`src/rtl/sfifo_wr_arb.sv`:
```
// sfifo_wr_arb -- two-requester write arbiter in front of a synchronous FIFO.
//
// Requesters use valid/ready: a word moves when valid and ready are both high
// on a rising clk edge. Ready is only ever offered to the current owner, and
// only while the FIFO has room beyond the AF_MARGIN reserve. An accepted word
// reaches the FIFO one cycle later through a registered write port
// (fifo_w_en / fifo_data_in). Ownership rotates after BURST_LEN accepted words
// whenever the other requester is waiting, so neither side can be starved.
//
// Optional feature: define SFIFO_WR_ARB_STATS_EN to build the per-requester
// accepted-word counters (stat0_cnt / stat1_cnt); otherwise they read 0.
module sfifo_wr_arb #(
  parameter int DATA_WIDTH = 8,
  parameter int ADDR_WIDTH = 7,
  parameter int BURST_LEN  = 4,
  parameter int AF_MARGIN  = 2
) (
  input  logic                  clk,
  input  logic                  rst_n,
  input  logic                  req0_valid,
  input  logic [DATA_WIDTH-1:0] req0_data,
  output logic                  req0_ready,
  input  logic                  req1_valid,
  input  logic [DATA_WIDTH-1:0] req1_data,
  output logic                  req1_ready,
  output logic                  fifo_w_en,
  output logic [DATA_WIDTH-1:0] fifo_data_in,
  input  logic                  fifo_full,
  input  logic [ADDR_WIDTH:0]   fifo_count,
  output logic [1:0]            grant,
  output logic [15:0]           stat0_cnt,
  output logic [15:0]           stat1_cnt,
  output logic [1:0]            state_dbg
);

  localparam int DEPTH  = 1 << ADDR_WIDTH;
  // beat only needs to reach BURST_LEN-1: it clears on the word that completes a burst
  localparam int BEAT_W = (BURST_LEN < 2) ? 1 : $clog2(BURST_LEN);
  localparam logic [BEAT_W-1:0]   BEAT_LAST   = BEAT_W'(BURST_LEN - 1);
  localparam logic [ADDR_WIDTH:0] SPACE_LIMIT = (ADDR_WIDTH + 1)'(DEPTH - AF_MARGIN);

  typedef enum logic [1:0] {
    ST_IDLE = 2'd0,
    ST_OWN0 = 2'd1,
    ST_OWN1 = 2'd2
  } state_t;

  state_t            state;
  logic [BEAT_W-1:0] beat;
  logic              last_owner;  // 0 = req0 owned last, 1 = req1 owned last
  logic              space;
  logic              xfer0;
  logic              xfer1;

  // Room for one more word, keeping AF_MARGIN entries free for the write in flight
  assign space      = !fifo_full && (fifo_count < SPACE_LIMIT);
  assign req0_ready = (state == ST_OWN0) && space;
  assign req1_ready = (state == ST_OWN1) && space;
  assign xfer0      = req0_valid && req0_ready;
  assign xfer1      = req1_valid && req1_ready;
  assign state_dbg  = state;

  // Ownership FSM: grant is registered alongside the state it encodes
  always_ff @(posedge clk or negedge rst_n) begin
    if (!rst_n) begin
      state      <= ST_IDLE;
      grant      <= 2'b00;
      beat       <= '0;
      last_owner <= 1'b1;
    end else begin
      case (state)
        ST_IDLE: begin
          beat <= '0;
          // On a tie, the requester that did not own last goes first
          if (req0_valid && (!req1_valid || last_owner)) begin
            state      <= ST_OWN0;
            grant      <= 2'b01;
            last_owner <= 1'b0;
          end else if (req1_valid) begin
            state      <= ST_OWN1;
            grant      <= 2'b10;
            last_owner <= 1'b1;
          end
        end
        ST_OWN0: begin
          if (!req0_valid) begin
            beat <= '0;
            if (req1_valid) begin
              state      <= ST_OWN1;
              grant      <= 2'b10;
              last_owner <= 1'b1;
            end else begin
              state <= ST_IDLE;
              grant <= 2'b00;
            end
          end else if (xfer0) begin
            // Burst length only matters on a cycle that actually moved a word
            if (beat == BEAT_LAST) begin
              beat <= '0;
              if (req1_valid) begin
                state      <= ST_OWN1;
                grant      <= 2'b10;
                last_owner <= 1'b1;
              end
            end else begin
              beat <= beat + BEAT_W'(1);
            end
          end
        end
        ST_OWN1: begin
          if (!req1_valid) begin
            beat <= '0;
            if (req0_valid) begin
              state      <= ST_OWN0;
              grant      <= 2'b01;
              last_owner <= 1'b0;
            end else begin
              state <= ST_IDLE;
              grant <= 2'b00;
            end
          end else if (xfer1) begin
            if (beat == BEAT_LAST) begin
              beat <= '0;
              if (req0_valid) begin
                state      <= ST_OWN0;
                grant      <= 2'b01;
                last_owner <= 1'b0;
              end
            end else begin
              beat <= beat + BEAT_W'(1);
            end
          end
        end
        default: begin
          state <= ST_IDLE;
          grant <= 2'b00;
          beat  <= '0;
        end
      endcase
    end
  end

  // Registered FIFO write port; data holds its last value between writes
  always_ff @(posedge clk or negedge rst_n) begin
    if (!rst_n) begin
      fifo_w_en    <= 1'b0;
      fifo_data_in <= '0;
    end else begin
      fifo_w_en <= xfer0 || xfer1;
      if (xfer0) begin
        fifo_data_in <= req0_data;
      end else if (xfer1) begin
        fifo_data_in <= req1_data;
      end
    end
  end

`ifdef SFIFO_WR_ARB_STATS_EN
  // Accepted-word counters, free-running with 16-bit wrap
  always_ff @(posedge clk or negedge rst_n) begin
    if (!rst_n) begin
      stat0_cnt <= 16'd0;
      stat1_cnt <= 16'd0;
    end else begin
      if (xfer0) stat0_cnt <= stat0_cnt + 16'd1;
      if (xfer1) stat1_cnt <= stat1_cnt + 16'd1;
    end
  end
`else
  assign stat0_cnt = 16'd0;
  assign stat1_cnt = 16'd0;
`endif

endmodule

```
`config.mk`:
```
export PLATFORM = asap7
export DESIGN_NAME = sfifo_wr_arb
export DESIGN_NICKNAME = d
export VERILOG_FILES = /design/src/rtl/sfifo_wr_arb.sv
export SDC_FILE = /design/constraint.sdc
export NUM_CORES = 1
export LEC_CHECK = 0
export ABC_AREA = 1
export BUFFER_PORTS_ARGS = -buffer_cell BUFx2_ASAP7_75t_R
export CAP_MARGIN = 0
export CORE_MARGIN = 1.2
export CORE_UTILIZATION = 52
export CORNER = WC
export CTS_BUF_LIST = BUFx4_ASAP7_75t_R
export DETAILED_ROUTE_END_ITERATION = 7
export HOLD_SLACK_MARGIN = 12.0
export PLACE_DENSITY = 0.88
export SYNTH_ARGS = -nofsm -noshare
export SYNTH_HDL_FRONTEND = slang
export SYNTH_SLANG_ARGS = --single-unit
```
`constraint.sdc`:
```
# times in ps, capacitances in fF
create_clock -name clk -period 790 [get_ports clk]
set_input_delay 79 -clock clk [delete_from_list [all_inputs] [get_ports clk]]
set_output_delay 79 -clock clk [all_outputs]
set_load 0.5 [all_outputs]
```
# Word level (Yosys, flattened, before mapping)

Cells that the tools add are included.

Equality and inequality tests: 8
Add/subtract/negate cells: 1
Reductions and logical operators: 16
Divide/modulo/power cells: 0
Multiplexer cells: 36
Shifts and indexed selects: 0
Multiply operators: 0
Order comparisons: 1
Bitwise gates (word level): 0

Operator list:

| cell                                                                          | count |
|---|---|
| 2-bit two-way mux                                                             | 20 |
| 8-bit two-way mux                                                             | 2 |
| 2-bit one-hot mux with 3 select lines                                         | 2 |
| 1-bit two-way mux                                                             | 10 |
| 5-bit AND reduction                                                           | 2 |
| 3-bit inequality test (second input constant)                                 | 3 |
| 8-bit by 7-bit less-than comparator with 1-bit output (second input constant) | 1 |
| 1-bit logical AND                                                             | 6 |
| 3-bit by 2-bit inequality test with 1-bit output (second input constant)      | 2 |
| 2-bit equality test (second input constant)                                   | 2 |
| 2-bit one-hot mux with 2 select lines                                         | 1 |
| 1-bit one-hot mux with 3 select lines                                         | 1 |
| 3-bit nonzero test                                                            | 1 |
| 2-bit by 1-bit adder with 2-bit output (second input constant)                | 1 |
| 2-bit by 1-bit equality test with 1-bit output (second input constant)        | 1 |
| 1-bit zero test                                                               | 2 |
| 2-bit zero test                                                               | 1 |
| 1-bit logical OR                                                              | 2 |
| 2-bit AND reduction                                                           | 1 |
| 2-bit nonzero test                                                            | 1 |

Output and inout port bits: 47
Bits in writable memories: 0
Memories kept: 0
Bits in latches: 0
Bits in registers: 16
ROM bits: 0

# Logic depth before layout (Yosys ltp)

Gate-level depths: netlist of the first run.

Word-level depth: 7
Depth in mapped cells: 9
Mapped depth without buffers: 9

# Worst setup path before layout of the first run

OpenSTA, ideal clock, no wires.

Path type: register to register
Start: register state[0], in the netlist state_dbg[0]
End: register fifo_data_in[0]
Path slack: 399.7 ps
Clock period less this slack: 390.3 ps
Arrival time: 352.7 ps
Stages on the path, launching flop included: 8
Required time: 752.4 ps
Path through: DFFASRHQNx1 > NAND2x2 > NOR2x1 > NOR2x2 > INVx3 > NAND2x2 > NAND2x1 > OAI21x1

Word-level cells in the longest chain between the ends: 4

RTL lines:

| element                                                                               | line   | RTL |
|---|---|---|
| start: declaration                                                                    | 48     | `state_t state;` |
| start signal: assignment                                                              | 66     | `state <= ST_IDLE;` |
| start signal: assignment                                                              | 76     | `state <= ST_OWN0;` |
| start signal: assignment                                                              | 80     | `state <= ST_OWN1;` |
| 2-bit by 1-bit equality test with 1-bit output or 2-bit equality test (tied branches) | 57, 58 |  |
| 1-bit logical AND, on equally long branches                                           | 57, 58 |  |
| 1-bit logical AND, on equally long branches                                           | 59, 60 |  |
| 8-bit two-way mux or 2-bit nonzero test (tied branches)                               | n/a    |  |
| end signal: assignment                                                                | 151    | `fifo_data_in <= req0_data;` |
| end signal: assignment                                                                | 153    | `fifo_data_in <= req1_data;` |
| end: declaration                                                                      | 27     | `output logic [DATA_WIDTH-1:0] fifo_data_in,` |

Several ways; a longest one is shown, not always the timed one.
A chain may end at the register's enable or synchronous reset.

# Worst setup path in the final report of the first run

Start: register state[0], in the netlist state_dbg[0]
End: register fifo_data_in[7]

Same word-level chain as after synthesis.

==> results.ini, run 1 <==
[status]
status = completed

[setup_path]
crit_type = reg2reg
rr_endpoint = fifo_data_in[7]$_DFFE_PN0P_
crit_arrival_ps = 572
worst_ep_required_time_ps = 857
rrSetupSlack_ps = 285
crit_path_start_kind = register
end_kind = register
reg2regPathDepth = 7
reg2reg_from = state_dbg[0]$_DFFE_PN0P_
cp_max_fo = 14

[global_routing]
grt_max_degree = 17
grt_pass1_vias = 1464
grt_overflow = 0
grt_pass1_wl_um = 623
track_usage_pct = 6.88

[place]
place_inst = 262
place_congestion = 0.477
numPortBuffers = 42
post-place-ws_ps = 289
dpl.hpwl_um = 317

[power]
comb_power_share_pct = 56.3
clock_power_share_pct = 10.9
internal-power_uw = 59.1
p_leak_uw = 0.207
ir_drop_uv = 1310
p_sw_share_pct = 44.0
seqPwrFrac_pct = 32.8
p_sw_uw = 46.6
power.density_nw_per_um2 = 4500

[cells_and_area]
syn_to_final_growth_pct = 21.1
final_nets = 252
insertedDiodeCount = 0
final_cell_count_no_fill = 266
drive_above_1_share_pct = 29.3

[clock_network]
postCtsHoldBufs = 0
cts_tree = built
ctsRootBufferMaster = BUFx4
cts_resized = 0
cts-buffers-inserted = 3
clk_pin_slew_ps = 31
htreeDepth = 1
cts.sink_count = 16
clkLatencyLatePin_ps = 72
cts_setup_buffers = 0
clockBufferDepth = 2

[floorplan]
dieArea_sq_um = 72.5
row_count = 22
start_util_pct = 54.1
core_sq_um = 35.9
io_pins = 76
die_x_um = 8.52
die_h_um = 8.52

[min_path]
hp-class = in2async

[synthesis]
syn_inst = 166
ys_seq_area_share_pct = 31.2
syn_area_sq_um = 19.5
syn_avg_cell_area_sq_um = 0.117
synthDistinctLibCells = 25
yosys_warnings = 1
ys_ff_latch = 16

[routing]
vias = 1460
drtIter0Drc = 64
viasPerCell = 5.49
routed_wl_um = 386
wl_per_cell_um = 1.45
first_pass_iters = 2
drc = 0
ant_nets = 0

[sta]
setup_violations = 0
min_period_over_period_pct = 64.0
finalMaxSlewViolations = 0
fin_tns_setup_ps = 0
min_period_ps = 505
max_slew.worst_pin.slew_ps = 218
setup_ws_ps = 285
final.setup_skew_ps = 4.82
fmax_mhz = 1980
slew_headroom_pct = 32.0
rsz0062_at_grt = false
hold_viol = 0

[run]
drv_cap = 0

[layout make-up]
class	instances	area [sq um]
Clock inverter	1	0.0583
Inverter	23	1.21
Tap cell	44	1.28
Timing Repair Buffer	42	3.06
Fill cell	217	12.4
Multi-Input combinational cell	89	9.46
Tie cell	48	2.10
Clock buffer	3	0.306
Sequential cell	16	6.07
[flip-flops by register name, summed over array words and instances, names as in the netlist]
| name | count |
|---|---|
| grant | 2 |
| state_dbg | 2 |
| last_owner | 1 |
| fifo_data_in | 8 |
| beat | 2 |
| fifo_w_en | 1 |
[routing by layer]
layer	part of all wire [%]	wire length (um)	track usage (%)
M4	13	51	3.14
M6	0	0	0
M7	0	0	0
M5	13	52	5.38
M2	31	121	13.9
M3	42	161	11.9
[power groups by stage]
| stage | sequential [uW] | combinational [uW] | clock (uW) |
|---|---|---|---|
| 6_report | 34.7 | 59.7 | 11.6 |
| 5_1_grt | 35.2 | 63.7 | 12.6 |
| 4_1_cts | 34.7 | 59.9 | 11.8 |
| 3_5_place_dp | 35.2 | 59.6 | 0 |
| 3_3_place_gp | 35.0 | 59.1 | 0 |
| 2_1_floorplan | 33.1 | 49.9 | 0 |
[worst max path at each step]
stage | to | from | cells after the start
after floorplan | fifo_data_in[0]$_DFFE_PN0P_ | state_dbg[0]$_DFFE_PN0P_ | 7
after global placement | fifo_data_in[7]$_DFFE_PN0P_ | state_dbg[0]$_DFFE_PN0P_ | 7
after detailed placement | fifo_data_in[7]$_DFFE_PN0P_ | state_dbg[0]$_DFFE_PN0P_ | 7
after CTS | fifo_data_in[7]$_DFFE_PN0P_ | state_dbg[0]$_DFFE_PN0P_ | 7
after global routing | fifo_data_in[6]$_DFFE_PN0P_ | state_dbg[0]$_DFFE_PN0P_ | 7
final | fifo_data_in[7]$_DFFE_PN0P_ | state_dbg[0]$_DFFE_PN0P_ | 7
[critical path, stage by stage (launching register included)]
cell	delay [ps]
DFFASRHQNx1	176
NOR3x2	110
NOR2x2	52
INVx3	21
NAND2x2	61
INVx8	35
NAND2x1	27
OAI21x1	16
[Yosys cell counts]
library cell | n | share of area [%]
BUFx2 | 36 | 13
OAI21x1 | 21 | 13
INVx4 | 1 | 0.45
NOR2x2 | 1 | 0.75
AND4x1 | 1 | 0.52
INVx1 | 19 | 4.3
AOI211x1 | 1 | 0.90
OR3x1 | 3 | 1.3
NOR2x1 | 5 | 2.2
TIELOx1 | 1 | 0.22
OA21x2 | 4 | 2.1
AND2x2 | 5 | 2.2
TIEHIx1 | 1 | 0.22
AOI21x1 | 13 | 7.8
OR4x1 | 8 | 4.2
DFFASRHQNx1 | 16 | 31
NAND2x2 | 2 | 1.5
INVx3 | 2 | 0.75
AND3x1 | 1 | 0.45
OA211x2 | 1 | 0.60
NOR3x2 | 1 | 1.5
NAND2x1 | 20 | 9.0
OR2x2 | 1 | 0.45
AO21x1 | 1 | 0.45
INVx8 | 1 | 0.75
[stage by stage]
| step | hold slack (ps) | power [uW] | area (sq um) | utilization [%] |
|---|---|---|---|---|
| after floorplan | 36.2 | 83.0 | 21.5 | - |
| after global placement | 84.2 | 94.1 | 23.2 | 64.5 |
| after detailed placement | 85.5 | 94.8 | 23.2 | 64.5 |
| after CTS | 14.9 | 106 | 23.5 | 65.5 |
| after global routing | 15.6 | 112 | 23.5 | 65.5 |
| final | 13.9 | 106 | 23.5 | 65.5 |
[kinds of logic after synthesis]
group	share of synthesized area [%]
buf+inv	19.7
simple gates	24.2
compound gates	24.4
flops	31.2
other cells	0.450
[placed cells by master, fill, tap and decap left out, drive strengths merged]
master and instances:
AND4 1, OR4 8, OR2 1, AOI21 13, DFFASRHQN 16, NOR2 6
TIELO 32, OAI21 21, OA21 4, NOR3 1, NAND2 22, TIEHI 16
OA211 1, AO21 1, BUF 45, AND3 1, AND2 5, AOI211 1
INV 24, OR3 3
(Power assumes the default switching activity.)
==> run 2: changes to the inputs <==
- CORE_UTILIZATION: 52 -> 44
- PLACE_DENSITY: 0.88 -> 0.8
- clock period: 790 -> 410 ps (I/O delays scaled with it)
==> results.ini, run 2 (same netlist as run 1, synthesis figures left out) <==
[place]
dpl.hpwl_um = 341
place_inst = 272
place_congestion = 0.477
place_area_sq_um = 23.7
numPortBuffers = 42

[setup_path]
end_kind = output pin
cpMaxStageDelayCell = DFFASRHQNx1
crit_path_start_kind = register
reg2reg_from = state_dbg[1]$_DFFE_PN0P_
cp_slowest_stage_delay_ps = 115
rrSetupSlack_ps = 24
rr_endpoint = fifo_data_in[5]$_DFFE_PN0P_
path_buf_inv = 3
worst_ep_required_time_ps = 369
crit_start = state_dbg[1]$_DFFE_PN0P_
crit_type = reg2out
crit_chain = INVx4 > BUFx3 > NOR2x1 > AND2x2 > BUFx2
crit_arrival_ps = 352
cp_max_fo = 6
critPathTopFamily = flip-flops
reg2regPathDepth = 9

[cells_and_area]
layout_common_cells = 64 x BUFx2, 32 x TIELOx1, 21 x NAND2x1, 21 x OAI21x1, 19 x INVx1
final_cell_count_no_fill = 294
largest_reg_flops = 8
utilization_pct = 59.6
top_register = fifo_data_in
syn_to_final_growth_pct = 30.8
layout_commonest_cell = BUFx2
insertedDiodeCount = 0
drive_above_1_share_pct = 35.8
final_nets = 276
final_area_sq_um = 25.4

[clock_network]
ctsRootBufferMaster = BUFx4
clockBufferDepth = 2
cts.sink_count = 16
htreeDepth = 1
cts-buffers-inserted = 3
cts_tree = built
clk_pin_slew_ps = 31
clkLatencyLatePin_ps = 73

[routing]
drc = 0
wl_per_cell_um = 1.43
vias = 1555
viasPerCell = 5.29
routed_wl_um = 421
drtIter0Drc = 21
m3WireLength_um = 174
first_pass_iters = 3
m4_length_um = 72
ant_nets = 0
m2Wirelength_um = 130

[floorplan]
io_pins = 76
core_sq_um = 42.7
die_x_um = 9.05
row_count = 24
die_h_um = 9.05
dieArea_sq_um = 81.9
start_util_pct = 45.6

[power]
power.density_nw_per_um2 = 8450
p_sw_uw = 93.3
ir_drop_uv = 1870
internal-power_uw = 122
p_leak_uw = 0.232
seqPwrFrac_pct = 29.1
power_uw = 215
p_sw_share_pct = 43.4
comb_power_share_pct = 60.3
clock_power_share_pct = 10.6

[sta]
min_period_over_period_pct = 95.8
min_period_ps = 393
fin_tns_setup_ps = 0
rsz0062_at_grt = false
max_slew.worst_pin.slew_ps = 138
final.setup_skew_ps = 3.67
hold_viol = 0
fmax_mhz = 2550
setup_violations = 0
slew_headroom_pct = 56.8
finalMaxSlewViolations = 0

[global_routing]
track_usage_pct = 6.62
grt_overflow = 0
grt_pass1_wl_um = 664
grt_pass1_vias = 1516
grt_max_degree = 16

[min_path]
hold_end = fifo_data_in[4]$_DFFE_PN0P_
hp-class = in2reg
hold_depth = 4
hold_path.startpoint = req1_data[4]

[run]
drv_cap = 0

[status]
status = completed

-- run 2: cell count changes in the layout (fill, tap and decap cells not counted) --
cell	change
BUFx2	+22
BUFx3	+1
NAND2x1	+1
-- run 2: final cells by class --
type,instances,area [sq um]
fill,270,17.2
clock inverter,1,0.0583
sequential,16,6.07
tap,48,1.40
timing repair buffer,65,4.75
multi-input combinational,90,9.55
clock buffer,3,0.306
inverter,23,1.21
tie,48,2.10
-- run 2: metrics by stage --
step           worst slack [ps]  hold slack, ps
2_1_floorplan              19.7           -1.84
3_3_place_gp              -2.29            62.5
3_5_place_dp              -1.79            63.3
4_1_cts                    4.09            19.5
5_1_grt                    3.13            20.4
6_report                   17.1            19.7
-- run 2: tightest hold or removal path: stages --
cell and delay [ps]:
BUFx2 23, BUFx2 27, AOI21x1 14, OAI21x1 13
-- run 2: layer usage --
layer | vias to the layer above | track usage [%] | share of wire [%]
M4 | 45 | 4.21 | 17
M6 | 0 | 0 | 0
M3 | 125 | 11.6 | 41
M5 | 0 | 4.39 | 10
M1 | 614 | - | -
M2 | 771 | 12.7 | 31
M7 | - | 0 | 0
-- run 2: worst max-delay path by stage --
stage | endpoint | slack (ps) | cells past startpoint
2_1_floorplan | fifo_data_in[0]$_DFFE_PN0P_ | 20 | 7
3_3_place_gp | fifo_data_in[7]$_DFFE_PN0P_ | -2 | 8
3_5_place_dp | fifo_data_in[5]$_DFFE_PN0P_ | -2 | 8
4_1_cts | fifo_data_in[5]$_DFFE_PN0P_ | 4 | 9
5_1_grt | req0_ready | 3 | 5
6_report | req0_ready | 17 | 5
-- run 2: power groups by stage --
stage / registers (uW) / clock network, uW / logic, uW
after CTS: 62.7 / 23.2 / 127
after detailed placement: 64.4 / 0 / 123
final: 62.6 / 22.9 / 130
after global placement: 64.2 / 0 / 122
after floorplan: 63.8 / 0 / 95.9
after global routing: 63.3 / 24.5 / 139
-- run 2: what timing repair did --
action / in CTS / in global routing
gates cloned: 0 / 1
setup buffers: 1 / 3
gates resized for setup: 0 / 1
pin swaps: 0 / 1
endpoints found under the hold margin: 24 / 0
endpoints found under the setup margin: 8 / 9
hold buffers: 13 / 0
==> run 3: changes to the inputs <==
- SETUP_SLACK_MARGIN: default -> 50.0
==> results.ini, run 3 (same netlist as run 1, synthesis figures left out) <==
[status]
status = completed

[floorplan]
start_util_pct = 45.6
io_pins = 76
dieArea_sq_um = 81.9
row_count = 24
core_sq_um = 42.7
die_x_um = 9.05
die_h_um = 9.05

[sta]
finalMaxSlewViolations = 0
min_period_ps = 372
max_slew.worst_pin.slew_ps = 173
fin_tns_setup_ps = 0
min_period_over_period_pct = 90.8
slew_headroom_pct = 46.0
fmax_mhz = 2690
hold_viol = 0
rsz0062_at_grt = true
setup_violations = 0
final.setup_skew_ps = 4.04

[cells_and_area]
final_nets = 287
insertedDiodeCount = 0
syn_to_final_growth_pct = 39.7
layout_commonest_cell = BUFx2
fill_cells = 249
largest_reg_flops = 8
top_register = fifo_data_in
drive_above_1_share_pct = 42.0
layout_common_cells = 64 x BUFx2, 32 x TIELOx1, 21 x OAI21x1

[setup_path]
crit_type = reg2reg
crit_path_start_kind = register
rrSetupSlack_ps = 38
worst_ep_required_time_ps = 454
cp_max_fo = 6
end_kind = register
crit_arrival_ps = 416

[routing]
routed_wl_um = 458
vias = 1670
drc = 0
first_pass_iters = 2
ant_nets = 0
wl_per_cell_um = 1.50
viasPerCell = 5.48
drtIter0Drc = 39

[global_routing]
grt_pass1_wl_um = 710
grt_pass1_vias = 1690
track_usage_pct = 6.94
grt_overflow = 0
grt_max_degree = 16

[power]
power.density_nw_per_um2 = 8820
p_leak_uw = 0.272
power_uw = 240
ir_drop_uv = 2110

[place]
numPortBuffers = 42
dpl.hpwl_um = 338
place_congestion = 0.473

[clock_network]
ctsRootBufferMaster = BUFx4
cts.sink_count = 16
clk_pin_slew_ps = 32
cts-buffers-inserted = 3
htreeDepth = 1
clockBufferDepth = 2
clkLatencyLatePin_ps = 73
cts_tree = built

[run]
drv_cap = 0

[min_path]
hp-class = in2async

-- run 3: changes by cell type in the layout (fill, tap and decap cells not counted), sizes merged --
cell	change
BUF	+10
INV	+1
-- run 3: area by class of cell --
class	instances	area, sq um	share of cell area, %
Multi-Input combinational cell	90	10.0	36.9
Tie cell	48	2.10	7.73
Sequential cell	16	6.07	22.3
Timing Repair Buffer	75	5.92	21.8
Inverter	23	1.22	4.51
Clock buffer	3	0.306	1.13
Timing Repair inverter	1	0.0875	0.322
Tap cell	48	1.40	5.15
Clock inverter	1	0.0583	0.215
-- run 3: worst paths after layout --
path | start | to | depth (start not counted)
min in group clk | req1_data[4] | fifo_data_in[4]$_DFFE_PN0P_ | 4
max in group asynchronous | rst_n | grant[0]$_DFFE_PN0P_ | 5
worst max register to register | state_dbg[0]$_DFFE_PN0P_ | fifo_data_in[5]$_DFFE_PN0P_ | 8
worst min-delay path | rst_n | last_owner$_DFFE_PN1P_ | 4
worst max-delay path | state_dbg[0]$_DFFE_PN0P_ | fifo_data_in[5]$_DFFE_PN0P_ | 8
worst min register to register | beat[0]$_DFFE_PN0P_ | beat[0]$_DFFE_PN0P_ | 1
-- run 3: worst max-delay path, cell delays in order (launching register included) --
cell         delay (ps)
DFFASRHQNx1         119
BUFx3                47
NOR3x2               21
NOR2x2               29
INVx3                20
NAND2x2              36
INVx8                33
NAND2x2              17
OAI21x1              17
-- run 3: repair_timing --
action / in CTS / in global routing
pin swaps: 9 / 5
hold endpoints to repair: 24 / 0
endpoints found under the setup margin: 18 / 18
cloned: 2 / 0
resized for setup: 11 / 6
setup buffers: 10 / 6
hold buffers: 12 / 0
-- run 3: per-layer routing --
layer	part of all wire (%)	wire length, um	vias to the layer above	GRT usage [%]
M4	12	55	48	3.19
M5	9.4	43	0	3.64
M1	-	-	636	-
M2	29	132	864	12.8
M3	49	226	122	14.3
M6	0	0	0	0
M7	0	0	-	0
-- run 3: through the flow --
stage | area (sq um) | worst slack (ps) | hold slack (ps) | utilization [%] | cells
floorplan | 21.5 | 20.2 | -1.84 | - | 212
global placement | 23.7 | 5.96 | 62.3 | 55.6 | 271
detailed placement | 23.7 | 5.46 | 63.3 | 55.6 | 271
CTS | 26.4 | 41.9 | 15.7 | 61.8 | 299
global route | 27.2 | 24.0 | 15.8 | 63.7 | 305
finish | 27.2 | 37.6 | 14.8 | 63.7 | 305
-- run 3: power by group --
group	leakage (uW)	switching, uW	internal (uW)
clock	0.00566	12.6	10.8
combinational	0.231	82.4	71.1
sequential	0.0353	6.99	55.7
total	0.272	102	138
